===== src/rtl/vp_pkg.sv =====
// Shared types for the value-predictor feedback path: queue entry layout, lane count and
// a saturating counter helper used by the optional statistics (VP_FB_STATS_EN).
package vp_pkg;

    localparam int unsigned VP_NUM_LANES = 2;

    typedef struct packed {
        logic [31:1] pc;
        logic [31:0] result;
        logic        conf;
    } vp_pred_entry_t;

    function automatic logic [31:0] vp_sat_add(input logic [31:0] a, input logic [1:0] b);
        logic [32:0] sum;
        sum = {1'b0, a} + 33'(b);
        return sum[32] ? 32'hFFFF_FFFF : sum[31:0];
    endfunction

endpackage


===== src/rtl/vp_fb_fifo.sv =====
// Two-write / two-read circular queue of pending predictions. Up to two entries are written
// and up to two retired per cycle; the caller guarantees push/pop counts never over/underflow.
module vp_fb_fifo
    import vp_pkg::*;
#(
    parameter int unsigned P_DEPTH = 8,
    localparam int unsigned PtrW = $clog2(P_DEPTH),
    localparam int unsigned CntW = PtrW + 1
) (
    input  logic                 clk_i,
    input  logic                 rst_i,
    input  logic                 clear_i,
    input  logic [1:0]           push_n_i,
    input  vp_pred_entry_t [1:0] push_data_i,
    input  logic [1:0]           pop_n_i,
    output vp_pred_entry_t       head_o,
    output vp_pred_entry_t       head1_o,
    output logic [CntW-1:0]      count_o
);

    vp_pred_entry_t mem_q [P_DEPTH];
    vp_pred_entry_t mem_d [P_DEPTH];
    logic [PtrW-1:0] rd_ptr_q, rd_ptr_d, wr_ptr_q, wr_ptr_d;
    logic [CntW-1:0] count_q, count_d;

    always_comb begin
        mem_d    = mem_q;
        rd_ptr_d = rd_ptr_q + PtrW'(pop_n_i);
        wr_ptr_d = wr_ptr_q + PtrW'(push_n_i);
        count_d  = count_q + CntW'(push_n_i) - CntW'(pop_n_i);
        if (push_n_i != 2'd0) mem_d[wr_ptr_q] = push_data_i[0];
        if (push_n_i == 2'd2) mem_d[wr_ptr_q + PtrW'(1)] = push_data_i[1];
        if (clear_i) begin
            rd_ptr_d = '0;
            wr_ptr_d = '0;
            count_d  = '0;
        end
    end

    always_ff @(posedge clk_i) begin
        if (rst_i) begin
            rd_ptr_q <= '0;
            wr_ptr_q <= '0;
            count_q  <= '0;
        end else begin
            rd_ptr_q <= rd_ptr_d;
            wr_ptr_q <= wr_ptr_d;
            count_q  <= count_d;
        end
    end

    // Payload needs no reset: count_q gates every read.
    always_ff @(posedge clk_i) begin
        mem_q <= mem_d;
    end

    assign head_o  = mem_q[rd_ptr_q];
    assign head1_o = mem_q[rd_ptr_q + PtrW'(1)];
    assign count_o = count_q;

endmodule


===== src/rtl/vp_fb_gen.sv =====
// Value-predictor feedback generator: queues E1 predictions and validates them in order
// against writeback. Optional counters under `VP_FB_STATS_EN`.
module vp_fb_gen
    import vp_pkg::*;
#(
    parameter int unsigned P_DEPTH    = 8,
    parameter int unsigned P_NUM_PRED = 2
) (
    input  logic             clk_i,
    input  logic             rst_i,
    input  logic [1:0][31:1] pred_pc_e1_i,
    input  logic [1:0][31:0] pred_result_e1_i,
    input  logic [1:0]       pred_conf_e1_i,
    input  logic [1:0]       pred_valid_e1_i,
    input  logic [1:0]       pred_en_e1_i,
    input  logic [1:0][31:1] wb_pc_i,
    input  logic [1:0][31:0] wb_result_i,
    input  logic [1:0]       wb_valid_i,
    input  logic             flush_i,
    output logic [1:0][31:1] fb_pc_o,
    output logic [1:0][31:0] fb_actual_o,
    output logic [1:0]       fb_mispredict_o,
    output logic [1:0]       fb_conf_o,
    output logic [1:0]       fb_valid_o,
    output logic             ovf_o
`ifdef VP_FB_STATS_EN
    ,
    output logic [31:0]      stat_hit_o,
    output logic [31:0]      stat_mispred_o,
    output logic [31:0]      stat_drop_o
`endif
);

    localparam int unsigned CntW = $clog2(P_DEPTH) + 1;

    vp_pred_entry_t [1:0] push_data;
    vp_pred_entry_t       head, head1, ent1;
    logic [CntW-1:0]      count, free_slots;
    logic [1:0]           push_mask, n_push, n_pop, push_n, pop_n, match, mis;
    logic                 push_ok;

    logic [1:0][31:1] fb_pc_q, fb_pc_d;
    logic [1:0][31:0] fb_actual_q, fb_actual_d;
    logic [1:0]       fb_mis_q, fb_mis_d, fb_conf_q, fb_conf_d, fb_valid_q, fb_valid_d;
    logic             ovf_q, ovf_d;

    // Compress pushing lanes so the older one always lands in the first free slot.
    always_comb begin
        push_mask    = pred_valid_e1_i & pred_en_e1_i;
        n_push       = {1'b0, push_mask[0]} + {1'b0, push_mask[1]};
        push_data[1] = '{pc: pred_pc_e1_i[1], result: pred_result_e1_i[1],
                         conf: pred_conf_e1_i[1]};
        push_data[0] = push_mask[0] ?
                       '{pc: pred_pc_e1_i[0], result: pred_result_e1_i[0],
                         conf: pred_conf_e1_i[0]} : push_data[1];
    end

    // Only entries present at cycle start (count) are candidates for matching.
    always_comb begin
        match[0]   = wb_valid_i[0] && (count != '0) && (head.pc == wb_pc_i[0]);
        ent1       = match[0] ? head1 : head;
        match[1]   = wb_valid_i[1] && (match[0] ? (count >= CntW'(2)) : (count != '0))
                     && (ent1.pc == wb_pc_i[1]);
        mis[0]     = head.result != wb_result_i[0];
        mis[1]     = ent1.result != wb_result_i[1];
        n_pop      = {1'b0, match[0]} + {1'b0, match[1]};
        free_slots = CntW'(P_DEPTH) - count + CntW'(n_pop);
        push_ok    = CntW'(n_push) <= free_slots;
        push_n     = (flush_i || !push_ok) ? 2'd0 : n_push;
        pop_n      = flush_i ? 2'd0 : n_pop;
    end

    vp_fb_fifo #(
        .P_DEPTH(P_DEPTH)
    ) u_fifo (
        .clk_i      (clk_i),
        .rst_i      (rst_i),
        .clear_i    (flush_i),
        .push_n_i   (push_n),
        .push_data_i(push_data),
        .pop_n_i    (pop_n),
        .head_o     (head),
        .head1_o    (head1),
        .count_o    (count)
    );

    always_comb begin
        fb_pc_d     = fb_pc_q;
        fb_actual_d = fb_actual_q;
        fb_mis_d    = fb_mis_q;
        fb_conf_d   = fb_conf_q;
        fb_valid_d  = flush_i ? 2'b00 : match;
        ovf_d       = !flush_i && !push_ok;
        for (int i = 0; i < VP_NUM_LANES; i++) begin
            if (!flush_i && match[i]) begin
                fb_pc_d[i]     = wb_pc_i[i];
                fb_actual_d[i] = wb_result_i[i];
                fb_mis_d[i]    = mis[i];
                fb_conf_d[i]   = (i == 0) ? head.conf : ent1.conf;
            end
        end
    end

    always_ff @(posedge clk_i) begin
        if (rst_i) begin
            fb_pc_q     <= '0;
            fb_actual_q <= '0;
            fb_mis_q    <= '0;
            fb_conf_q   <= '0;
            fb_valid_q  <= '0;
            ovf_q       <= 1'b0;
        end else begin
            fb_pc_q     <= fb_pc_d;
            fb_actual_q <= fb_actual_d;
            fb_mis_q    <= fb_mis_d;
            fb_conf_q   <= fb_conf_d;
            fb_valid_q  <= fb_valid_d;
            ovf_q       <= ovf_d;
        end
    end

    assign fb_pc_o         = fb_pc_q;
    assign fb_actual_o     = fb_actual_q;
    assign fb_mispredict_o = fb_mis_q;
    assign fb_conf_o       = fb_conf_q;
    assign fb_valid_o      = fb_valid_q;
    assign ovf_o           = ovf_q;

`ifdef VP_FB_STATS_EN
    logic [31:0] stat_hit_q, stat_hit_d, stat_mis_q, stat_mis_d, stat_drop_q, stat_drop_d;
    logic [1:0]  hit_v, mis_v;

    always_comb begin
        hit_v       = fb_valid_d & ~fb_mis_d;
        mis_v       = fb_valid_d & fb_mis_d;
        stat_hit_d  = vp_sat_add(stat_hit_q, {1'b0, hit_v[0]} + {1'b0, hit_v[1]});
        stat_mis_d  = vp_sat_add(stat_mis_q, {1'b0, mis_v[0]} + {1'b0, mis_v[1]});
        stat_drop_d = vp_sat_add(stat_drop_q, ovf_d ? n_push : 2'd0);
    end

    always_ff @(posedge clk_i) begin
        if (rst_i) begin
            stat_hit_q  <= '0;
            stat_mis_q  <= '0;
            stat_drop_q <= '0;
        end else begin
            stat_hit_q  <= stat_hit_d;
            stat_mis_q  <= stat_mis_d;
            stat_drop_q <= stat_drop_d;
        end
    end

    assign stat_hit_o     = stat_hit_q;
    assign stat_mispred_o = stat_mis_q;
    assign stat_drop_o    = stat_drop_q;
`endif

endmodule


===== config.mk =====
export PLATFORM = asap7
export DESIGN_NAME = vp_fb_gen
export DESIGN_NICKNAME = d
export VERILOG_FILES = /design/src/rtl/vp_pkg.sv /design/src/rtl/vp_fb_fifo.sv /design/src/rtl/vp_fb_gen.sv
export SDC_FILE = /design/constraint.sdc
export NUM_CORES = 2
export LEC_CHECK = 0
export BUFFER_PORTS_ARGS = -buffer_cell BUFx3_ASAP7_75t_R
export CORE_MARGIN = 0.5
export CORE_UTILIZATION = 45
export CORNER = BC
export CTS_CLUSTER_SIZE = 16
export DETAILED_ROUTE_END_ITERATION = 6
export PLACE_DENSITY = 0.71
export SYNTH_ARGS = -nofsm -noshare
export SYNTH_HDL_FRONTEND = slang
export SYNTH_HIERARCHICAL = 1
export SYNTH_MINIMUM_KEEP_SIZE = 0
export SYNTH_SLANG_ARGS = --single-unit

===== constraint.sdc =====
# times in ps, capacitances in fF
create_clock -name clk_i -period 690 [get_ports clk_i]
set_input_delay 138 -clock clk_i [delete_from_list [all_inputs] [get_ports clk_i]]
set_output_delay 138 -clock clk_i [all_outputs]
set_load 1 [all_outputs]

==> out/summary.md <==
The switching share of power was 29.6%. The insertion delay of the later-clocked pin in the worst-skew pair was 83 ps. The logs give 759 ps for the required time of the critical path and 137 for the number of rows created at floorplan. In this run the clock root is driven by a BUFx8_ASAP7_75t_R.

From synthesis to final layout, the design area changed by 15.4%. The tools report the critical path launch point type as a flop. After synthesis, the share of flip-flops with an asynchronous set or reset is 0%. Leaving out fill and tap cells, the most frequent cells in the layout are BUFx3_ASAP7_75t_R (713), AO21x1_ASAP7_75t_R (673), DFFHQNx1_ASAP7_75t_R (652). TritonCTS built the clock tree.

For the total M3 wirelength after detailed routing, the log shows 9.41 mm. The clock tree synthesis step divided the H-tree into 2 levels. The flow ran to the end, but the final reports show violations.

The critical path contains buffers and inverters numbering 11 combined. The count of input and output buffers was 395; the initial standard-cell utilization of the core was 45.3%. The most common library cell in the layout ignoring fill and taps is BUFx3_ASAP7_75t_R. In the final routing, the length of wire on M2 measures 7.17 mm. The run gives 1460 um2 as the full die area. The slowest stage cell on the critical path is DFFHQNx3_ASAP7_75t_R. Max-slew violation count: 0. Routed via count divided by cell count: 8.96. The top cell family by delay on the critical path was simple AND/OR/NAND/NOR gates.

The run gives 15.8% as the total routing resource utilization after global routing. By instance count, the cell type seen most on the critical path is BUFx6f_ASAP7_75t_R. The number of cells after detailed placement is 5,871, and the maximum net fanout on the critical path is 15.

For the number of failing setup endpoints in the final timing report, the log shows 518. In this run the mean area of a mapped cell was 0.120 um2. The logs give 0 for the number of maximum-capacitance violations and 191 um2 for the sequential standard cell area.

Clock tree synthesis inserted a total of 46 buffers. In this run the count of I/O pins placed on the die edge is 396. The areal power density over the cells works out to 6040 nW/um2.

The number of distinct library cells after synthesis is 48, and the static leakage power is 0.573 uW. Detailed placement ended at an HPWL of 14.6 mm. The first TritonRoute pass finished after 5 iterations. For this run, the slowest stage of the critical path takes 53 ps. Summing all multi-input logic gate instances after layout gives 382 um2. The logs give 3060 uW for the cell-internal power and 87 for the largest net degree at the start of global routing. For the diode insertion count for antenna repair, the log shows 0. Setup repair after global routing could not meet its margin everywhere.

After detailed routing, the total wire length is 20.6 mm. The transition at the pin with the smallest max-transition slack came out at 243 ps. The die boundary height works out to 38.2 um. Counting flops and latches in the post-synthesis netlist gives 655. Detailed routing placed a total of 3.51 mm of wire on M4. During synthesis, Yosys emitted a total of 33 warnings.

The setup slack of the critical path after layout came out at -79.4 ps. The post-route total power came out at 4340 uW. Per report_power, the clock group accounts for 27.1% of the total. The first routing iteration left 1,775 violations.

The tools report the category of the worst setup path capture point as a flop. The fraction of final layout cells with drive strength greater than 1 works out to 44.6%. The finished layout holds 6,015 standard cells, fillers aside. The flip-flop cell with the highest count after synthesis is DFFHQNx1_ASAP7_75t_R. The number of hold violations in the final report came out at 0.

The category of the most critical setup path is reg -> reg. Dividing the detail-routed wire length by the instance count gives 3.42 um. For the area of the core, the log shows 1370 um2. VDD sags by at most 3.29 mV.

The tools report the CTS sink count as 655. The number of vias in the routed layout was 53,900; the fmax was 1.30 GHz. Data arrives at the worst endpoint at 838 ps. For this design the total switching power over the nets is 1290 uW.

The final weighted congestion in routability-driven placement was 0.635; the ratio of final minimum period to clock period was 112%. For the post-route antenna net violation count, the log shows 0. The clock passes through at most 3 buffers. Measured along the x axis, the die boundary spans 38.2 um.

The logs give 44,900 for the via count of the first global-routing pass and 9.62 ps for the worst setup skew after layout. Summing the sequential cell areas from Yosys gives 30.7% of the chip area. The synthesized instance count was 5,198. The first global-routing pass estimated 28.6 mm of wire. The final layout contains 5,919 nets.

Combinational share of power: 30.6%. After layout, the minimum clock period comes to 769 ps. The tools report the sum of overflow across all layers after global routing as 0. The number of hold buffers added after CTS was 0. The clock-pin slew on the worst setup and hold paths was 12 ps.

Share of total power in sequential cells: 42.3%. The final reports fail on setup timing. The layout has 6,751 filler cells. The run gives 0 as the count of unresolved DRC violations after routing. In this run the tightest slew margin relative to its limit is 24.0%.

For the area of the mapped netlist, the log shows 623 um2. Class of the most critical hold timing path: reg -> reg. Post-synthesis net count: 5,466.
-- final timing paths --
| path | from | to | slack [ps] | cells after the start |
|---|---|---|---|---|
| max | u_fifo/rd_ptr_q[1]$_SDFF_PP0_ | u_fifo/mem_q[257]$_DFF_P_ | -79 | 36 |
| min | u_fifo/mem_q[165]$_DFF_P_ | u_fifo/mem_q[165]$_DFF_P_ | 35 | 1 |
| max reg2reg | u_fifo/rd_ptr_q[1]$_SDFF_PP0_ | u_fifo/mem_q[257]$_DFF_P_ | -79 | 36 |
| min reg2reg | u_fifo/mem_q[165]$_DFF_P_ | u_fifo/mem_q[165]$_DFF_P_ | 35 | 1 |
-- through the flow --
| step | setup slack [ps] | utilization (%) | instance area (um2) | hold WS [ps] | setup TNS (ps) |
|---|---|---|---|---|---|
| final | -79.4 | 52.3 | 719 | 35.1 | -35558 |
| after detailed placement | -63.4 | 49.8 | 685 | 35.1 | -27786 |
| after global routing | -87.5 | 52.3 | 719 | 35.7 | -40209 |
| after floorplan | -37.3 | - | 637 | 34.0 | -14168 |
| after CTS | -56.3 | 51.5 | 707 | 35.4 | -23723 |
| after global placement | -60.6 | 49.8 | 685 | 34.8 | -26620 |
-- power by group through the flow --
stage / clock (uW) / sequential (uW) / combinational, uW
after CTS: 1170 / 1830 / 1290
after global placement: 0 / 1870 / 1280
after global routing: 1220 / 1840 / 1360
after detailed placement: 0 / 1870 / 1290
final: 1180 / 1830 / 1330
after floorplan: 0 / 1860 / 1010
-- per-layer routing --
layer / share of wire (%) / up-vias / track usage (%)
M2: 35 / 29400 / 38.0
M3: 46 / 4971 / 30.4
M7: 0.073 / - / 0.106
M6: 0.049 / 2 / 0
M4: 17 / 398 / 6.48
M5: 2.2 / 14 / 2.48
M1: - / 19100 / -
-- flip-flops by register name (all words and copies together) (netlist names) --
signal and count:
fb_actual_o 64, u_fifo/wr_ptr_q 3, u_fifo/mem_q 512, u_fifo/count_o 4, fb_mispredict_o 2, fb_conf_o 2, ovf_o 1, fb_pc_o 62
fb_valid_o 2, u_fifo/rd_ptr_q 3
-- worst register-to-register path, delay by kind of cell (launching register included) --
family,cells,stage delay [ps]
compound gates,9,173
xor+xnor,1,30
fa+ha+maj,1,25
buf+inv,11,194
flops,1,53
simple gates,14,283
-- cells in the mapped netlist, types with 2 or more instances --
cell	instances	area [um2]
AND2x2_ASAP7_75t_R	379	33.2
AND2x4_ASAP7_75t_R	2	0.292
AND3x1_ASAP7_75t_R	147	12.9
AND4x1_ASAP7_75t_R	24	2.45
AND5x1_ASAP7_75t_R	6	0.700
AND5x2_ASAP7_75t_R	2	0.583
AO21x1_ASAP7_75t_R	674	59.0
AO221x1_ASAP7_75t_R	118	17.2
AO221x2_ASAP7_75t_R	9	1.44
AO222x2_ASAP7_75t_R	12	2.10
AO22x1_ASAP7_75t_R	27	3.54
AO32x1_ASAP7_75t_R	33	3.85
AOI211x1_ASAP7_75t_R	3	0.525
AOI21x1_ASAP7_75t_R	257	30.0
AOI22x1_ASAP7_75t_R	10	1.46
BUFx12f_ASAP7_75t_R	6	1.57
BUFx2_ASAP7_75t_R	464	33.8
BUFx3_ASAP7_75t_R	40	3.50
BUFx4f_ASAP7_75t_R	16	1.87
BUFx6f_ASAP7_75t_R	16	2.33
DFFHQNx1_ASAP7_75t_R	655	191
FAx1_ASAP7_75t_R	5	1.02
INVx1_ASAP7_75t_R	380	16.6
INVx2_ASAP7_75t_R	4	0.233
NAND2x1_ASAP7_75t_R	530	46.4
NAND2x2_ASAP7_75t_R	2	0.292
NOR2x1_ASAP7_75t_R	161	14.1
NOR3x1_ASAP7_75t_R	6	0.962
OA211x2_ASAP7_75t_R	481	56.1
OA21x2_ASAP7_75t_R	308	31.4
OA222x2_ASAP7_75t_R	43	7.52
OA22x2_ASAP7_75t_R	30	4.37
OAI21x1_ASAP7_75t_R	47	5.48
OAI22x1_ASAP7_75t_R	20	2.92
OR2x2_ASAP7_75t_R	44	3.85
OR3x1_ASAP7_75t_R	96	8.40
OR4x1_ASAP7_75t_R	29	2.96
OR5x1_ASAP7_75t_R	11	1.28
XNOR2x2_ASAP7_75t_R	21	3.37
XOR2x2_ASAP7_75t_R	72	11.5
-- what timing repair did --
action / CTS / global route
setup endpoints to repair: 517 / 519
pin swaps: 27 / 74
gates cloned: 9 / 15
setup buffers: 26 / 28
resized for setup: 48 / 139
-- area by class of cell --
type	count	area share, %
clock buffer	66	2.15
inverter	385	2.38
timing repair buffer	946	14.2
sequential	655	26.6
multi-input combinational	3617	53.2
tap	343	1.39
clock inverter	3	0.0933
-- cells by family after synthesis --
| kind of cell | Yosys count | share of synthesized area, % |
|---|---|---|
| adders and majority gates | 5 | 0.164 |
| DFF | 655 | 30.7 |
| xor gates and xnor gates | 93 | 2.39 |
| and+or+nand+nor | 1445 | 20.7 |
| AOI/OAI and AO/OA | 2073 | 36.4 |
| buffers and inverters | 927 | 9.63 |
No activity file was read; power rests on OpenSTA's default activity.
